--- src/rtl/samp_gen_mc.sv ---
// Multi-channel sample generator: steps a shared index every `speed` ticks and reads one
// phase-offset sample per channel from a single-port RAM. Bounce mode needs SAMP_GEN_MC_BOUNCE_EN.
module samp_gen_mc #(
   parameter int unsigned NSAMP_WID = 10,
   parameter int unsigned NCHAN     = 4,
   parameter int unsigned DATA_WID  = 16
) (
   input  logic                       clk_tx,
   input  logic                       rst_clk_tx,
   input  logic                       en_clk_samp,
   input  logic                       go_clk_tx,
   input  logic                       stop_clk_tx,
   input  logic [1:0]                 mode_clk_tx,
   input  logic [NSAMP_WID:0]         nsamp_clk_tx,
   input  logic [15:0]                spd_clk_tx,
   input  logic [NCHAN*NSAMP_WID-1:0] phase_clk_tx,
   output logic [NSAMP_WID-1:0]       ram_addr,
   output logic                       ram_rd_en,
   input  logic [DATA_WID-1:0]        ram_dout,
   output logic [NCHAN*DATA_WID-1:0]  samp,
   output logic                       samp_val,
   output logic                       busy,
   output logic [7:0]                 led_o
);

   localparam int unsigned NW      = NSAMP_WID + 1;
   localparam int unsigned SEQ_WID = $clog2(NCHAN + 1);

   localparam logic [SEQ_WID-1:0] SEQ_LAST = SEQ_WID'(NCHAN);
   localparam logic [0:0]         StIdle   = 1'b0;
   localparam logic [0:0]         StRun    = 1'b1;

   logic [0:0]                state_q, state_d;
   logic                      go_pend_q, go_pend_d;
   logic                      stop_pend_q, stop_pend_d;
   logic [1:0]                mode_q, mode_d;
   logic [NW-1:0]             nsamp_q, nsamp_d;
   logic [NW-1:0]             cnt_q, cnt_d;
   logic [15:0]               spd_cnt_q, spd_cnt_d;
   logic [SEQ_WID-1:0]        seq_q, seq_d;
   logic [NSAMP_WID-1:0]      addr_q, addr_d;
   logic [NCHAN*DATA_WID-1:0] stg_q, stg_d;
   logic [NCHAN*DATA_WID-1:0] samp_q, samp_d;
   logic                      samp_val_q, samp_val_d;
   logic [7:0]                led_q, led_d;
`ifdef SAMP_GEN_MC_BOUNCE_EN
   logic                      dir_q, dir_d;  // 1: counting down
`endif

   logic        go_eff, stop_eff;
   logic        step, step_now, relatch, is_oneshot;
   logic [15:0] spd_m1;

   // (cnt + phase) mod n with out-of-range phases folded to 0; cnt < n so one subtract suffices.
   function automatic logic [NSAMP_WID-1:0] chan_addr(input logic [NW-1:0]        cnt,
                                                      input logic [NSAMP_WID-1:0] ph,
                                                      input logic [NW-1:0]        n);
      logic [NW-1:0] ph_e;
      logic [NW-1:0] sum;
      ph_e = ({1'b0, ph} >= n) ? '0 : {1'b0, ph};
      sum  = cnt + ph_e;
      if (sum >= n) begin
         sum = sum - n;
      end
      return sum[NSAMP_WID-1:0];
   endfunction

   assign go_eff     = go_pend_q | go_clk_tx;
   assign stop_eff   = stop_pend_q | stop_clk_tx;
   assign is_oneshot = (mode_q == 2'b00) || (mode_q == 2'b11);
   assign spd_m1     = (spd_clk_tx == 16'd0) ? 16'd0 : spd_clk_tx - 16'd1;
   assign step_now   = step & ~rst_clk_tx;

   always_comb begin
      state_d     = state_q;
      mode_d      = mode_q;
      nsamp_d     = nsamp_q;
      cnt_d       = cnt_q;
      spd_cnt_d   = spd_cnt_q;
      step        = 1'b0;
      relatch     = 1'b0;
      go_pend_d   = en_clk_samp ? 1'b0 : go_eff;
      stop_pend_d = en_clk_samp ? 1'b0 : stop_eff;
`ifdef SAMP_GEN_MC_BOUNCE_EN
      dir_d       = dir_q;
`endif
      if (en_clk_samp) begin
         case (state_q)
            StIdle: begin
               if (!stop_eff && go_eff && (nsamp_clk_tx != '0)) begin
                  state_d = StRun;
                  mode_d  = mode_clk_tx;
                  nsamp_d = nsamp_clk_tx;
                  cnt_d   = '0;
                  step    = 1'b1;
`ifdef SAMP_GEN_MC_BOUNCE_EN
                  dir_d   = 1'b0;
`endif
               end
            end
            StRun: begin
               if (stop_eff) begin
                  state_d = StIdle;
               end else if (spd_cnt_q != 16'd0) begin
                  spd_cnt_d = spd_cnt_q - 16'd1;
               end else begin
                  step = 1'b1;
`ifdef SAMP_GEN_MC_BOUNCE_EN
                  if (mode_q == 2'b10) begin
                     if (dir_q) begin
                        cnt_d = cnt_q - 1'b1;
                        if (cnt_q == NW'(1)) begin
                           dir_d   = 1'b0;
                           relatch = 1'b1;
                        end
                     end else if (cnt_q == nsamp_q - 1'b1) begin
                        if (nsamp_q == NW'(1)) begin
                           cnt_d   = '0;
                           relatch = 1'b1;
                        end else begin
                           // Turn around; with n=2 this lands straight back on 0.
                           cnt_d = cnt_q - 1'b1;
                           if (cnt_q == NW'(1)) begin
                              relatch = 1'b1;
                           end else begin
                              dir_d = 1'b1;
                           end
                        end
                     end else begin
                        cnt_d = cnt_q + 1'b1;
                     end
                  end else
`endif
                  if (cnt_q == nsamp_q - 1'b1) begin
                     if (is_oneshot && !go_eff) begin
                        state_d = StIdle;
                        step    = 1'b0;
                     end else begin
                        cnt_d   = '0;
                        relatch = 1'b1;
                     end
                  end else begin
                     cnt_d = cnt_q + 1'b1;
                  end
                  if (relatch) begin
                     if (nsamp_clk_tx == '0) begin
                        state_d = StIdle;
                        step    = 1'b0;
                     end else begin
                        mode_d  = mode_clk_tx;
                        nsamp_d = nsamp_clk_tx;
                     end
                  end
               end
            end
            default: state_d = StIdle;
         endcase
      end
      if (step) begin
         spd_cnt_d = spd_m1;
      end
   end

   // Channel 0 is read in the step-tick cycle itself so the publish lands NCHAN+1 cycles later.
   always_comb begin
      ram_rd_en = 1'b0;
      ram_addr  = addr_q;
      if (step_now) begin
         ram_rd_en = 1'b1;
         ram_addr  = chan_addr(cnt_d, phase_clk_tx[NSAMP_WID-1:0], nsamp_d);
      end else if ((seq_q != '0) && (seq_q < SEQ_LAST)) begin
         ram_rd_en = 1'b1;
         ram_addr  = chan_addr(cnt_q, phase_clk_tx[int'(seq_q)*NSAMP_WID +: NSAMP_WID], nsamp_q);
      end
   end

   always_comb begin
      addr_d     = ram_addr;
      stg_d      = stg_q;
      samp_d     = samp_q;
      samp_val_d = 1'b0;
      led_d      = samp_q[DATA_WID-1 -: 8];
      if (step_now) begin
         seq_d = SEQ_WID'(1);
      end else if ((seq_q == '0) || (seq_q == SEQ_LAST)) begin
         seq_d = '0;
      end else begin
         seq_d = seq_q + 1'b1;
      end
      if (seq_q != '0) begin
         stg_d[(int'(seq_q) - 1)*DATA_WID +: DATA_WID] = ram_dout;
      end
      if (seq_q == SEQ_LAST) begin
         samp_d     = stg_d;
         samp_val_d = 1'b1;
      end
   end

   always_ff @(posedge clk_tx) begin
      if (rst_clk_tx) begin
         state_q     <= StIdle;
         go_pend_q   <= 1'b0;
         stop_pend_q <= 1'b0;
         mode_q      <= 2'b00;
         nsamp_q     <= '0;
         cnt_q       <= '0;
         spd_cnt_q   <= 16'd0;
         seq_q       <= '0;
         addr_q      <= '0;
         stg_q       <= '0;
         samp_q      <= '0;
         samp_val_q  <= 1'b0;
         led_q       <= 8'd0;
`ifdef SAMP_GEN_MC_BOUNCE_EN
         dir_q       <= 1'b0;
`endif
      end else begin
         state_q     <= state_d;
         go_pend_q   <= go_pend_d;
         stop_pend_q <= stop_pend_d;
         mode_q      <= mode_d;
         nsamp_q     <= nsamp_d;
         cnt_q       <= cnt_d;
         spd_cnt_q   <= spd_cnt_d;
         seq_q       <= seq_d;
         addr_q      <= addr_d;
         stg_q       <= stg_d;
         samp_q      <= samp_d;
         samp_val_q  <= samp_val_d;
         led_q       <= led_d;
`ifdef SAMP_GEN_MC_BOUNCE_EN
         dir_q       <= dir_d;
`endif
      end
   end

   assign samp     = samp_q;
   assign samp_val = samp_val_q;
   assign busy     = (state_q == StRun);
   assign led_o    = led_q;

endmodule

--- config.mk ---
export PLATFORM = asap7
export DESIGN_NAME = samp_gen_mc
export DESIGN_NICKNAME = d
export VERILOG_FILES = /design/src/rtl/samp_gen_mc.sv
export SDC_FILE = /design/constraint.sdc
export NUM_CORES = 1
export LEC_CHECK = 0
export ABC_AREA = 1
export BUFFER_PORTS_ARGS = -buffer_cell BUFx4_ASAP7_75t_R
export CAP_MARGIN = 20
export CELL_PAD_IN_SITES_DETAIL_PLACEMENT = 0
export CELL_PAD_IN_SITES_GLOBAL_PLACEMENT = 2
export CORE_ASPECT_RATIO = 0.8
export CORE_MARGIN = 1.5
export CORE_UTILIZATION = 33
export CORNER = WC
export CTS_CLUSTER_DIAMETER = 15
export CTS_CLUSTER_SIZE = 20
export DETAILED_ROUTE_END_ITERATION = 10
export PLACE_DENSITY_LB_ADDON = 0.25
export REMOVE_ABC_BUFFERS = 1
export SYNTH_ARGS = -nofsm -noshare
export SYNTH_HDL_FRONTEND = slang
export SYNTH_SLANG_ARGS = --single-unit
--- constraint.sdc ---
# times in ps, capacitances in fF
create_clock -name clk_tx -period 1470 [get_ports clk_tx]
set_clock_uncertainty 20 [all_clocks]
set_input_delay 147 -clock clk_tx [delete_from_list [all_inputs] [get_ports clk_tx]]
set_output_delay 147 -clock clk_tx [all_outputs]
set_load 0.5 [all_outputs]
**Yosys cells after proc, flatten, opt, wreduce, memory -nomap -nowiden**

Cells that the tools add are included.

- $add $sub $neg: 11
- Multipliers: 1
- $lt $le $gt $ge: 5
- Eq/ne operators: 9
- Shift operators: 3
- Multiplexer cells: 56
- Bitwise logic cells: 5
- Reductions and logical operators: 22

Operator list:

| cell | count |
|---|---|
| $mux W11 | 12 |
| $mux W16 | 6 |
| $bwmux W64 | 1 |
| $mux W64 | 1 |
| $shift A16 B34 Y64 const A | 1 |
| $shiftx A16 B34 Y64 | 1 |
| $mux W10 | 6 |
| $pmux W11 S2 | 2 |
| $shiftx A40 B8 Y10 | 1 |
| $neg A32 Y34 | 1 |
| $sub A16 B1 Y16 const B | 2 |
| $add A11 B10 Y11 | 2 |
| $ge A10 B11 Y1 | 2 |
| $ge A11 B11 Y1 | 2 |
| $mux W1 | 20 |
| $sub A10 B10 Y10 | 2 |
| $logic_not A16 Y1 | 1 |
| $reduce_bool A16 Y1 | 1 |
| $add A11 B1 Y11 const B | 1 |
| $eq A11 B11 Y1 | 1 |
| $logic_not A11 Y1 | 1 |
| $reduce_bool A11 Y1 | 1 |
| $sub A11 B1 Y11 const B | 1 |
| $mux W2 | 5 |
| other kinds (24) | 38 |

- Register bits: 193
- Bits of input ports: 90
- Output and inout port bits: 85
- Logic and storage cells: 126

**Longest topological paths before layout**

Gate-level depths: netlist of the first run.

- Word-level depth: 20
- Gate-level depth with buffers: 39
- Gate-level depth less buffers: 36

**Worst setup path after synthesis of the first run**

No wires, ideal clock.

- Kind: register to output
- Start point: register seq_q[0]
- End point: output port ram_addr[0]
- Data arrival time: 1,259.8 ps
- Required time: 1,303.0 ps
- Setup slack: 43.2 ps
- Stages on the path, launching flop included: 35
- Buffers on the path: 3
- Path through: DFFHQNx1 BUFx2 INVx1 NOR2x1 BUFx2 AOI22x1 AO21x1 XOR2x2 OR3x1 OA21x2 OA211x2 OA21x2 BUFx2 NAND2x1 OR2x2 FAx1 INVx1 FAx1 INVx1 NOR2x1 OR3x1 NAND3x1 AO21x1 AND2x2 OAI21x1 INVx1 NOR2x1 NAND2x1 INVx1 OAI21x1 OAI21x1 NAND2x1 OAI21x1 OAI21x1 NAND2x1

- Word-level cells in the longest chain between the ends: 9
- Elaborated cells on any way between the ends: 13
- Classes of those cells: add/sub: 2; mul: 1; order compare: 3; shift: 1; mux: 4; reduce/logical: 2

Ends and longest elaborated chain:

| element | RTL line | RTL |
|---|---|---|
| from (decl) | 40 | `logic [SEQ_WID-1:0] seq_q, seq_d;` |
| from (signal assigned) | 225 | `seq_q <= seq_d;` |
| $mul A3 B3 Y6 | 173 | `ram_addr = chan_addr(cnt_q, phase_clk_tx[int'(seq_q)*NSAMP_WID +: NSAMP_WID], nsamp_q);` |
| $shiftx A40 B8 Y10 | 173 |  |
| $ge A10 B11 Y1 | 60 | `ph_e = ({1'b0, ph} >= n) ? '0 : {1'b0, ph};` |
| $mux W10 | 60 |  |
| $add A11 B10 Y11 | 61 | `sum = cnt + ph_e;` |
| $sub A10 B10 Y10 or $ge A11 B11 Y1 (tied branches) | 63, 62 |  |
| $mux W10 | 62 | `if (sum >= n) begin` |
| $mux W10 (*) | 171 | `end else if ((seq_q != '0) && (seq_q < SEQ_LAST)) begin` |
| $mux W10 (*) | 168 | `if (step_now) begin` |
| to (decl) | 17 | `output logic [NSAMP_WID-1:0] ram_addr,` |

Mark *: on every way between the ends. The rest lies on a longest branch, timed or not.

**Worst setup path after layout of the first run**

- Start point: register nsamp_q[0]
- End point: output port ram_addr[5]

- Word-level cells in the longest chain between the ends: 18
- Elaborated cells on any way between the ends: 41
- Classes of those cells: add/sub: 5; order compare: 4; eq/ne: 1; mux: 30; bitwise: 1

Ends and longest elaborated chain:

| element | RTL line | RTL |
|---|---|---|
| from (decl) | 37 | `logic [NW-1:0] nsamp_q, nsamp_d;` |
| from (signal assigned) | 222 | `nsamp_q <= nsamp_d;` |
| $sub A11 B1 Y11 | 134 | `if (cnt_q == nsamp_q - 1'b1) begin` |
| $eq A11 B11 Y1 | 134 |  |
| $mux W1 | 134 |  |
| $mux W1 | 104 | `end else if (spd_cnt_q != 16'd0) begin` |
| $mux W1 | 102 | `if (stop_eff) begin` |
| $mux W1 | 88 | `case (state_q)` |
| $mux W1 | 87 | `if (en_clk_samp) begin` |
| $mux W11 | 145 | `if (relatch) begin` |
| [2 not listed] | n/a |  |
| $pmux W11 S2 | 88 |  |
| $mux W11 | 87 |  |
| $ge A10 B11 Y1 | 60 |  |
| $mux W10 | 60 |  |
| $add A11 B10 Y11 | 61 |  |
| $sub A10 B10 Y10 or $ge A11 B11 Y1 (tied branches) | 63, 62 |  |
| $mux W10 | 62 |  |
| $mux W10 (*) | 168 |  |

Mark *: on every way between the ends. The rest lies on a longest branch, timed or not. The select of a mux whose other input is x is not followed.

==> impl_metrics.py, run 1 <==
metrics = {
    "drt": {
        "drc_errors": 0,
        "vias": 16700,
        "drt_first_pass_iters": 4,
        "viasPerCell": 6.95,
        "drt_iter0_drc": 190,
        "ant_nets": 0,
        "m2_length_um": 2660,
        "routed-wl-m3_um": 2550,
        "avgRoutedWirePerCell_um": 2.42,
        "m4WireLength_um": 436,
        "drt_wl_total_um": 5800,
    },
    "layout": {
        "drive_gt1_frac": 0.324,
        "area_growth_pct": 19.6,
        "nNetsFinal": 2275,
        "num_antenna_cells": 0,
        "fin_area_sq_um": 256,
        "nFillCells": 3303,
    },
    "logic_synthesis": {
        "synth_most_common_cell": "INVx1",
        "ys_warn_count": 1,
        "synth_area_leaders": "DFFHQNx1, AOI21x1, NOR2x1, NAND2x1, OAI21x1",
        "synth-seq-cells": 177,
        "seq_area_frac_synth": 0.241,
        "synth-async-reset-ratio": 0,
        "ys.flop_type": "DFFHQNx1",
        "synthTopCellsByCount": "INVx1, NOR2x1, NAND2x1",
        "post_synth_num_cell_types": 42,
        "yosysTopAreaCellShare": 0.241,
        "synth_cells": 1892,
        "postSynthAreaPerCell_sq_um": 0.113,
        "synth_top_cell_by_area": "DFFHQNx1",
        "syn-cell-area_sq_um": 214,
    },
    "setup_path": {
        "r2r_end": "addr_q[6]",
        "path_common_cell": "NOR2x1",
        "crit_path_start_kind": "register",
        "r2r_cells": 35,
        "r2r_slack_ps": 128,
        "endpoint": "ram_addr[5]",
        "cp.required_ps": 1303,
        "cp-startpoint": "nsamp_q[0]",
        "worstPathMaxFanout": 7,
        "worst-setup-path-type": "register to output pin",
        "crit_path_end_kind": "output pin",
        "cp.arrival_ps": 1410,
        "rr_startpoint": "nsamp_q[1]",
        "max_stage_delay_ps": 93,
        "crit_slowest_cell": "DFFHQNx1",
    },
    "global_route": {
        "grt_max_degree": 66,
        "grt.total_usage": 0.0860,
        "grt_pass1_wl_um": 8750,
        "grt_pass1_vias": 15300,
        "grt_overflow_total": 0,
    },
    "power": {
        "powerDensity_nw_per_um2": 1670,
        "p_sw_mw": 0.162,
        "clkPwrFrac": 0.299,
        "switching_share": 0.379,
        "vdd_drop_max_mv": 0.915,
        "total_power_mw": 0.428,
        "seqPwrFrac": 0.287,
        "p_int_mw": 0.263,
        "p_leak_nw": 3410,
        "combPwrFrac": 0.414,
    },
    "cts": {
        "numCtsBuffers": 17,
        "cts_root_buf": "BUFx8",
        "clock_latency_ps": 129,
        "clkSinkCount": 177,
        "clock_path_buffers": 2,
        "clkTransAtPathRegs_ps": 25,
        "htreeDepth": 4,
        "cts_tree": "done",
    },
    "floorplanning": {
        "core_area_sq_um": 637,
        "initial_core_util": 0.336,
        "fp-row-count": 83,
        "io_pins": 175,
        "dieArea_sq_um": 811,
        "die_y_um": 25.8,
        "die_x_um": 31.5,
    },
    "sta": {
        "worst_pin_slew_ps": 273,
        "hold-worst-slack_ps": 54.2,
        "finalCriticalPeriod_ps": 1577,
        "tns_ps": -989,
        "period_share": 1.07,
        "setup_slack_ps": -107,
        "drv_slew": 0,
        "setup_viol_count_final": 10,
        "finalHoldViolCount": 0,
        "max_clock_freq_ghz": 0.634,
        "max_slew_margin": 0.146,
        "rsz0062_at_grt": "yes",
    },
    "placement": {
        "dp_hpwl_um": 4770,
        "place_area_sq_um": 242,
        "portBuffers": 174,
        "gp_congestion": 0.584,
        "pre_cts_slack_ps": -24.3,
    },
    "hold_path": {
        "hold_path_class": "primary input to register",
    },
    "run_status": {
        "status": "finished with violations",
        "violations": "negative setup slack",
    },
    "run": {
        "maxCapViolCount": 0,
    },
}
==> power by group through the flow <==
stage / combinational (mW) / sequential (mW) / clock (mW)
after floorplan: 0.127 / 0.128 / 0
after global placement: 0.172 / 0.127 / 0
final: 0.177 / 0.123 / 0.128
after CTS: 0.176 / 0.123 / 0.130
after global routing: 0.187 / 0.123 / 0.135
after detailed placement: 0.172 / 0.127 / 0
==> critical path: cells and delay by family (launching register included) <==
kind / cells / cell delay, ps
and+or+nand+nor: 18 / 502
buffers and inverters: 10 / 349
AOI/OAI and AO/OA: 9 / 228
xor gates and xnor gates: 2 / 114
DFF: 1 / 93
==> sequential cells by signal, indices dropped and copies added, names as in the netlist <==
register     flops
cnt_q           11
spd_cnt_q       16
seq_q            3
samp_val         1
nsamp_q         11
mode_q           2
busy             1
led_o            8
stg_q           48
go_pend_q        1
addr_q          10
samp            64
stop_pend_q      1
==> kinds of logic (layout without fill, tap and decap cells) <==
family          after synthesis  in the layout  synth area share
xor+xnor                     66             66            0.0495
simple gates                668            668             0.305
flops                       177            177             0.241
compound gates              577            577             0.296
fa+ha+maj                    16             16            0.0125
buf+inv                     388            686            0.0956
==> cell usage in the layout, fill, tap and decap left out, types with 5 or more instances in the layout <==
| master | count |
|---|---|
| NAND2x2 | 16 |
| AOI21x1 | 191 |
| INVx1 | 276 |
| OR3x1 | 22 |
| BUFx4 | 164 |
| BUFx3 | 20 |
| BUFx4f | 10 |
| OAI21x1 | 116 |
| NOR2x2 | 13 |
| DFFHQNx1 | 177 |
| MAJx2 | 8 |
| XOR2x2 | 52 |
| AO32x1 | 9 |
| NAND2x1 | 212 |
| AND2x2 | 70 |
| OA21x2 | 108 |
| AOI22x1 | 14 |
| BUFx16f | 16 |
| OR4x1 | 5 |
| BUFx6f | 18 |
| AND3x1 | 23 |
| FAx1 | 8 |
| NOR2x1 | 235 |
| NAND3x1 | 35 |
| AO21x1 | 113 |
| BUFx2 | 147 |
| OR2x2 | 5 |
| NAND3x2 | 6 |
| XNOR2x2 | 13 |
| NOR3x1 | 18 |
| INVx2 | 14 |
| AO22x1 | 14 |
==> metrics by stage <==
stage | std cells | utilization
CTS | 2384 | 0.400
detailed placement | 2326 | 0.380
finish | 2398 | 0.402
global placement | 2326 | 0.380
floorplan | 1796 | -
global route | 2398 | 0.402
==> worst min-delay path by stage <==
stage / endpoint / slack, ps / startpoint / cells past startpoint
floorplan: led_o[0] / 62 / samp[8] / 1
global placement: led_o[5] / 65 / samp[13] / 1
detailed placement: led_o[0] / 65 / samp[8] / 1
CTS: samp[60] / 47 / rst_clk_tx / 2
global route: samp[51] / 47 / ram_dout[3] / 3
finish: samp[48] / 54 / ram_dout[0] / 3
==> cell type report <==
cell class	count	area [sq um]	area share
Clock inverter	15	4.24	0.0166
Multi-Input combinational cell	1327	142	0.556
Tap cell	208	6.07	0.0237
Inverter	292	13.0	0.0509
Clock buffer	17	5.31	0.0207
Sequential cell	177	51.6	0.202
Timing Repair Buffer	362	33.3	0.130
==> routing by layer <==
| layer | track usage | vias up | part of all wire |
|---|---|---|---|
| M6 | 0 | 2 | 0 |
| M7 | 0 | - | 0 |
| M2 | 0.220 | 9176 | 0.46 |
| M4 | 0.0245 | 155 | 0.075 |
| M1 | - | 6623 | - |
| M5 | 0.0195 | 2 | 0.027 |
| M3 | 0.157 | 715 | 0.44 |
==> what timing repair did <==
action	4_1_cts	5_1_grt
setup buffers	25	13
pin swaps	32	35
gates cloned	1	1
hold buffers	0	0
endpoints found under the setup margin	10	10
resized for setup	41	9
(Power assumes the default switching activity.)
==> inputs of run 2 (changes only) <==
--- a/config.mk
+++ b/config.mk
@@ -5,7 +5,6 @@
 export SDC_FILE = /design/constraint.sdc
 export NUM_CORES = 1
 export LEC_CHECK = 0
-export ABC_AREA = 1
 export BUFFER_PORTS_ARGS = -buffer_cell BUFx4_ASAP7_75t_R
 export CAP_MARGIN = 20
 export CELL_PAD_IN_SITES_DETAIL_PLACEMENT = 0
==> run 2 against run 1 <==
Net effect: via count grew 10%; critical endpoint is now ram_addr[8]; final area grew 3.1%; wire length grew 12%; largest cell class unchanged; die area increased by 0.99%; worst hold slack got worse by 1.9 ps; critical path depth down 10; non-clock buffer count is 196 higher; combinational power fell by 13%; register-to-register slack lost 140 ps; clock power barely moved; the flow still finishes with violations (negative setup slack).
==> impl_metrics.py, run 2 <==
metrics = {
    "cts": {
        "clock_path_buffers": 2,
        "clock_latency_ps": 121,
        "htreeDepth": 4,
        "clkTransAtPathRegs_ps": 22,
        "numCtsBuffers": 17,
        "cts_root_buf": "BUFx8",
        "cts_tree": "done",
        "clkSinkCount": 177,
    },
    "sta": {
        "hold-worst-slack_ps": 52.3,
        "finalHoldViolCount": 0,
        "drv_slew": 0,
        "max_clock_freq_ghz": 0.581,
        "max_slew_margin": 0.218,
        "tns_ps": -2333,
        "setup_slack_ps": -250,
        "finalCriticalPeriod_ps": 1720,
        "period_share": 1.17,
        "rsz0062_at_grt": "yes",
        "setup_viol_count_final": 11,
        "worst_pin_slew_ps": 250,
    },
    "floorplanning": {
        "die_x_um": 31.6,
        "io_pins": 175,
        "initial_core_util": 0.334,
        "core_area_sq_um": 648,
        "fp-row-count": 84,
        "die_y_um": 25.9,
        "dieArea_sq_um": 819,
    },
    "global_route": {
        "grt_max_degree": 81,
        "grt_pass1_wl_um": 9440,
        "grt_overflow_total": 0,
        "grt_pass1_vias": 16200,
        "grt.total_usage": 0.0933,
    },
    "placement": {
        "pre_cts_slack_ps": -176,
        "portBuffers": 174,
        "gp_congestion": 0.629,
        "dp_hpwl_um": 5270,
        "place_inst": 2383,
        "place_area_sq_um": 253,
    },
    "setup_path": {
        "crit_slowest_cell": "FAx1",
        "cp.required_ps": 1303,
        "crit_path_start_kind": "register",
        "worst-setup-path-type": "register to output pin",
        "crit_path_end_kind": "output pin",
        "path_common_cell": "MAJx2",
        "cp.arrival_ps": 1553,
        "max_stage_delay_ps": 119,
        "worstPathMaxFanout": 6,
    },
    "power": {
        "p_leak_nw": 3770,
        "powerDensity_nw_per_um2": 1540,
        "switching_share": 0.327,
        "clkPwrFrac": 0.316,
        "seqPwrFrac": 0.304,
        "p_int_mw": 0.269,
        "vdd_drop_max_mv": 1.27,
        "combPwrFrac": 0.380,
        "p_sw_mw": 0.132,
        "total_power_mw": 0.406,
    },
    "logic_synthesis": {
        "syn-cell-area_sq_um": 216,
        "synth_area_leaders": "DFFHQNx1, OA211x2, NAND2x1, BUFx2, AO21x1",
        "synth-seq-cells": 177,
        "seq_area_frac_synth": 0.239,
        "yosysTopAreaCellShare": 0.239,
        "synth_top_cell_by_area": "DFFHQNx1",
        "postSynthAreaPerCell_sq_um": 0.117,
        "synth-async-reset-ratio": 0,
        "synthTopCellsByCount": "BUFx2, INVx1, DFFHQNx1",
        "ys.flop_type": "DFFHQNx1",
        "synth_cells": 1843,
        "ys_warn_count": 1,
        "post_synth_num_cell_types": 48,
    },
    "drt": {
        "avgRoutedWirePerCell_um": 2.66,
        "drt_first_pass_iters": 4,
        "drc_errors": 0,
        "viasPerCell": 7.55,
        "drt_iter0_drc": 354,
        "vias": 18300,
        "m2_length_um": 2750,
        "routed-wl-m3_um": 2900,
        "ant_nets": 0,
        "m4WireLength_um": 545,
        "drt_wl_total_um": 6470,
    },
    "layout": {
        "area_growth_pct": 21.9,
        "drive_gt1_frac": 0.497,
        "nNetsFinal": 2305,
        "finalNonFillerCells": 2431,
        "largest_reg_flops": 64,
        "num_antenna_cells": 0,
        "fin_area_sq_um": 264,
        "final_cell_mix": "BUFx2, INVx1, DFFHQNx1",
        "mostFrequentLayoutCell": "BUFx2",
        "fin_util": 0.407,
    },
    "run_status": {
        "status": "finished with violations",
        "violations": "negative setup slack",
    },
    "run": {
        "maxCapViolCount": 0,
    },
    "hold_path": {
        "hold_path_class": "register to register",
    },
}
run 2: cell types whose count changed in the layout (fill, tap and decap cells not counted), sizes merged, moves of 68 or more:
| cell | previous run | this run |
|---|---|---|
| BUF | 379 | 577 |
| NOR2 | 248 | 75 |
| OR3 | 22 | 90 |
| AOI21 | 191 | 27 |
| OAI21 | 116 | 36 |
| OA211 | 4 | 148 |
| INV | 296 | 206 |
run 2: per-layer routing:
metal,track usage,vias up
M7,0,-
M6,0,0
M5,0.0304,4
M4,0.0236,182
M3,0.174,990
M2,0.228,10100
M1,-,7066
run 2: area by class of cell:
cell class	instances	area, sq um
inverters	203	8.95
clock inverters	13	3.56
fillers	3448	384
clock buffers	19	5.82
flip-flops and latches	177	51.6
multi-input cells	1250	140
repair buffers	558	47.8
well taps	211	6.15
run 2: path summary, 6_finish.rpt:
check / start / to / slack [ps] / cells past startpoint
setup / recovery: seq_q[1] / ram_addr[8] / -250 / 29
setup reg to reg: seq_q[1] / addr_q[3] / -8 / 29
hold reg to reg: samp[13] / led_o[5] / 52 / 1
hold / removal: samp[13] / led_o[5] / 52 / 1
run 2: what timing repair did:
| item | in CTS | in global routing |
|---|---|---|
| setup buffers | 8 | 6 |
| endpoints found under the setup margin | 11 | 18 |
| hold endpoints to repair | 0 | 0 |
| gates cloned | 2 | 0 |
| hold buffers | 0 | 0 |
| gates resized for setup | 19 | 7 |
| pin swaps | 17 | 4 |
run 2: cells by family after synthesis:
family                   share of synthesized area
AO/OA/AOI/OAI                                0.308
XOR/XNOR                                    0.0490
adder cells (fa/ha/maj)                     0.0257
buffers and inverters                        0.116
flip-flops                                   0.239
AND/OR/NAND/NOR                              0.263
run 2: worst max-delay path: cells and delay by family (launching register included):
family	cells	cell delay [ps]
AO/OA/AOI/OAI	8	411
XOR/XNOR	1	42
adder cells (fa/ha/maj)	9	506
buffers and inverters	7	216
flip-flops	1	111
AND/OR/NAND/NOR	4	144
run 2: power groups by stage:
stage / logic [mW] / registers, mW / clock network, mW
after floorplan: 0.0979 / 0.128 / 0
after global placement: 0.150 / 0.127 / 0
after detailed placement: 0.151 / 0.127 / 0
after CTS: 0.153 / 0.123 / 0.130
after global routing: 0.161 / 0.123 / 0.133
final: 0.154 / 0.123 / 0.128
==> inputs of run 3 (changes only) <==
--- a/config.mk
+++ b/config.mk
@@ -11,7 +11,7 @@
 export CELL_PAD_IN_SITES_GLOBAL_PLACEMENT = 2
 export CORE_ASPECT_RATIO = 0.8
 export CORE_MARGIN = 1.5
-export CORE_UTILIZATION = 33
+export CORE_UTILIZATION = 39
 export CORNER = WC
 export CTS_CLUSTER_DIAMETER = 15
 export CTS_CLUSTER_SIZE = 20
==> run 3 against run 2 <==
Net effect: the flow still finishes with violations (negative setup slack); worst setup slack gained 3.9 ps; global-route usage grew 0.98 points; wire length shrank 4.5%; combinational power is essentially flat; first-iteration DRC count shrank 3.1%; worst hold slack lost 3.2 ps; final cell count shrank 2.1%; power grew 0.99%; die area shrank 14%; sequential cell count is the same; sequential share of layout area grew 0.16 points; sequential power is essentially flat.
==> impl_metrics.py, run 3 (synthesis results as in run 2) <==
metrics = {
    "drt": {
        "routed-wl-m3_um": 2880,
        "ant_nets": 0,
        "drt_iter0_drc": 343,
        "avgRoutedWirePerCell_um": 2.60,
        "vias": 18200,
        "drt_wl_total_um": 6180,
        "topRoutingLayerUsed": "M7",
        "viasPerCell": 7.64,
        "drc_errors": 0,
        "m4WireLength_um": 560,
        "drt_first_pass_iters": 4,
        "m2_length_um": 2510,
    },
    "placement": {
        "dp_hpwl_um": 4980,
        "place_inst": 2333,
        "portBuffers": 174,
        "place_area_sq_um": 249,
        "gp_congestion": 0.635,
    },
    "layout": {
        "num_antenna_cells": 0,
        "mostFrequentLayoutCell": "BUFx2",
        "fin_util": 0.479,
        "nNetsFinal": 2274,
        "seq_area_sq_um": 51.6,
        "fin_area_sq_um": 262,
        "area_growth_pct": 20.9,
        "largest_reg_flops": 64,
        "drive_gt1_frac": 0.491,
        "final_cell_mix": "BUFx2, INVx1, DFFHQNx1",
        "multi_input_comb_area_sq_um": 140,
        "finalNonFillerCells": 2381,
        "nFillCells": 3003,
    },
    "setup_path": {
        "rr_startpoint": "nsamp_q[4]",
        "r2r_end": "addr_q[7]",
        "worst-setup-path-type": "register to output pin",
        "crit_path_start_kind": "register",
        "r2r_slack_ps": 9,
        "r2r_cells": 28,
        "cp.arrival_ps": 1549,
        "worstPathMaxFanout": 5,
        "crit_path_end_kind": "output pin",
        "cp.required_ps": 1303,
    },
    "run": {
        "maxCapViolCount": 0,
    },
    "global_route": {
        "grt_max_degree": 68,
        "grt_overflow_total": 0,
        "grt_pass1_wl_um": 9160,
        "grt.total_usage": 0.103,
        "grt_pass1_vias": 16200,
    },
    "sta": {
        "finalCriticalPeriod_ps": 1716,
        "drv_slew": 0,
        "setup_slack_ps": -246,
        "max_clock_freq_ghz": 0.583,
        "max_slew_margin": 0.239,
        "period_share": 1.17,
        "setup_viol_count_final": 10,
        "tns_ps": -2344,
        "worst_pin_slew_ps": 243,
        "finalHoldViolCount": 0,
        "rsz0062_at_grt": "yes",
    },
    "floorplanning": {
        "io_pins": 175,
        "die_x_um": 29.3,
        "dieArea_sq_um": 706,
        "fp-row-count": 77,
        "die_y_um": 24.1,
        "core_area_sq_um": 547,
        "initial_core_util": 0.396,
    },
    "power": {
        "powerDensity_nw_per_um2": 1570,
        "p_leak_nw": 3740,
        "vdd_drop_max_mv": 1.04,
    },
    "hold_path": {
        "min_to": "led_o[5]",
        "min-delay-start": "samp[13]",
        "hold_depth": 1,
        "hold_path_class": "register to register",
    },
    "run_status": {
        "status": "finished with violations",
        "violations": "negative setup slack",
    },
    "cts": {
        "numCtsBuffers": 17,
        "cts_tree": "done",
        "clock_latency_ps": 124,
        "clock_path_buffers": 2,
        "hold_buffers": 0,
        "clkSinkCount": 177,
        "htreeDepth": 4,
        "clkTransAtPathRegs_ps": 23,
        "cts_root_buf": "BUFx8",
    },
}
[run 3: cell types whose count changed in the layout (fill, tap and decap cells not counted), sizes merged]
cell / before / now
BUF: 577 / 546
CKINVDC: 10 / 9
[run 3: what timing repair did]
action | 4_1_cts | 5_1_grt
gates resized for setup | 18 | 26
setup endpoints to repair | 10 | 15
cloned | 1 | 0
endpoints found under the hold margin | 0 | 0
setup buffers | 11 | 7
pin swaps | 38 | 31
[run 3: worst max-delay path by stage]
stage               slack [ps]  cells after the start          end             from
detailed placement        -166                     28  ram_addr[4]  phase_clk_tx[8]
global route              -285                     28  ram_addr[8]         seq_q[1]
finish                    -246                     27  ram_addr[0]       nsamp_q[4]
global placement          -151                     26  ram_addr[0]  nsamp_clk_tx[2]
floorplan                 -373                     26  ram_addr[0]         seq_q[1]
CTS                       -234                     28  ram_addr[0]         seq_q[1]
[run 3: metal layers]
layer	track usage	vias to the layer above
M1	-	7003
M2	0.244	9997
M3	0.199	999
M4	0.0328	192
M5	0.0271	2
M6	0	2
M7	0.00150	-
[run 3: final cells by class]
| class | count | share of cell area |
|---|---|---|
| Sequential cell | 177 | 0.197 |
| Multi-Input combinational cell | 1250 | 0.537 |
| Inverter | 203 | 0.0341 |
| Tap cell | 193 | 0.0215 |
| Timing Repair Buffer | 527 | 0.174 |
| Clock buffer | 19 | 0.0236 |
| Clock inverter | 12 | 0.0127 |
[run 3: critical path, cell delays in order (launching register included)]
cell      delay [ps]
DFFHQNx1         101
AND5x2            79
BUFx6f            35
AOI211x1          33
OAI21x1           39
AO211x2           54
OA31x2            60
BUFx6f            35
BUFx6f            22
AOI221x1          26
AND2x2            40
OR4x1             61
OR4x1             62
AND2x4            41
NAND2x2           19
FAx1              92
INVx1             41
FAx1              63
FAx1              63
AO32x1            67
OA31x2            42
MAJx2             45
OA211x2           53
AO211x2           45
OA211x2           70
OA211x2           57
OR3x1             51
BUFx4f            31
[run 3: power by group]
part	internal (mW)	leakage (nW)	switching, mW
Clock	0.0773	164	0.0557
Sequential	0.120	453	0.00288
Combinational	0.0771	3120	0.0731
[run 3: metrics by stage]
stage                     setup slack [ps]  power [mW]  hold slack [ps]
final                                 -246       0.410             49.1
after global routing                  -285       0.422             46.4
after CTS                             -234       0.408             46.6
after detailed placement              -166       0.275             59.7
after global placement                -151       0.274             59.2
after floorplan                       -373       0.226             56.5
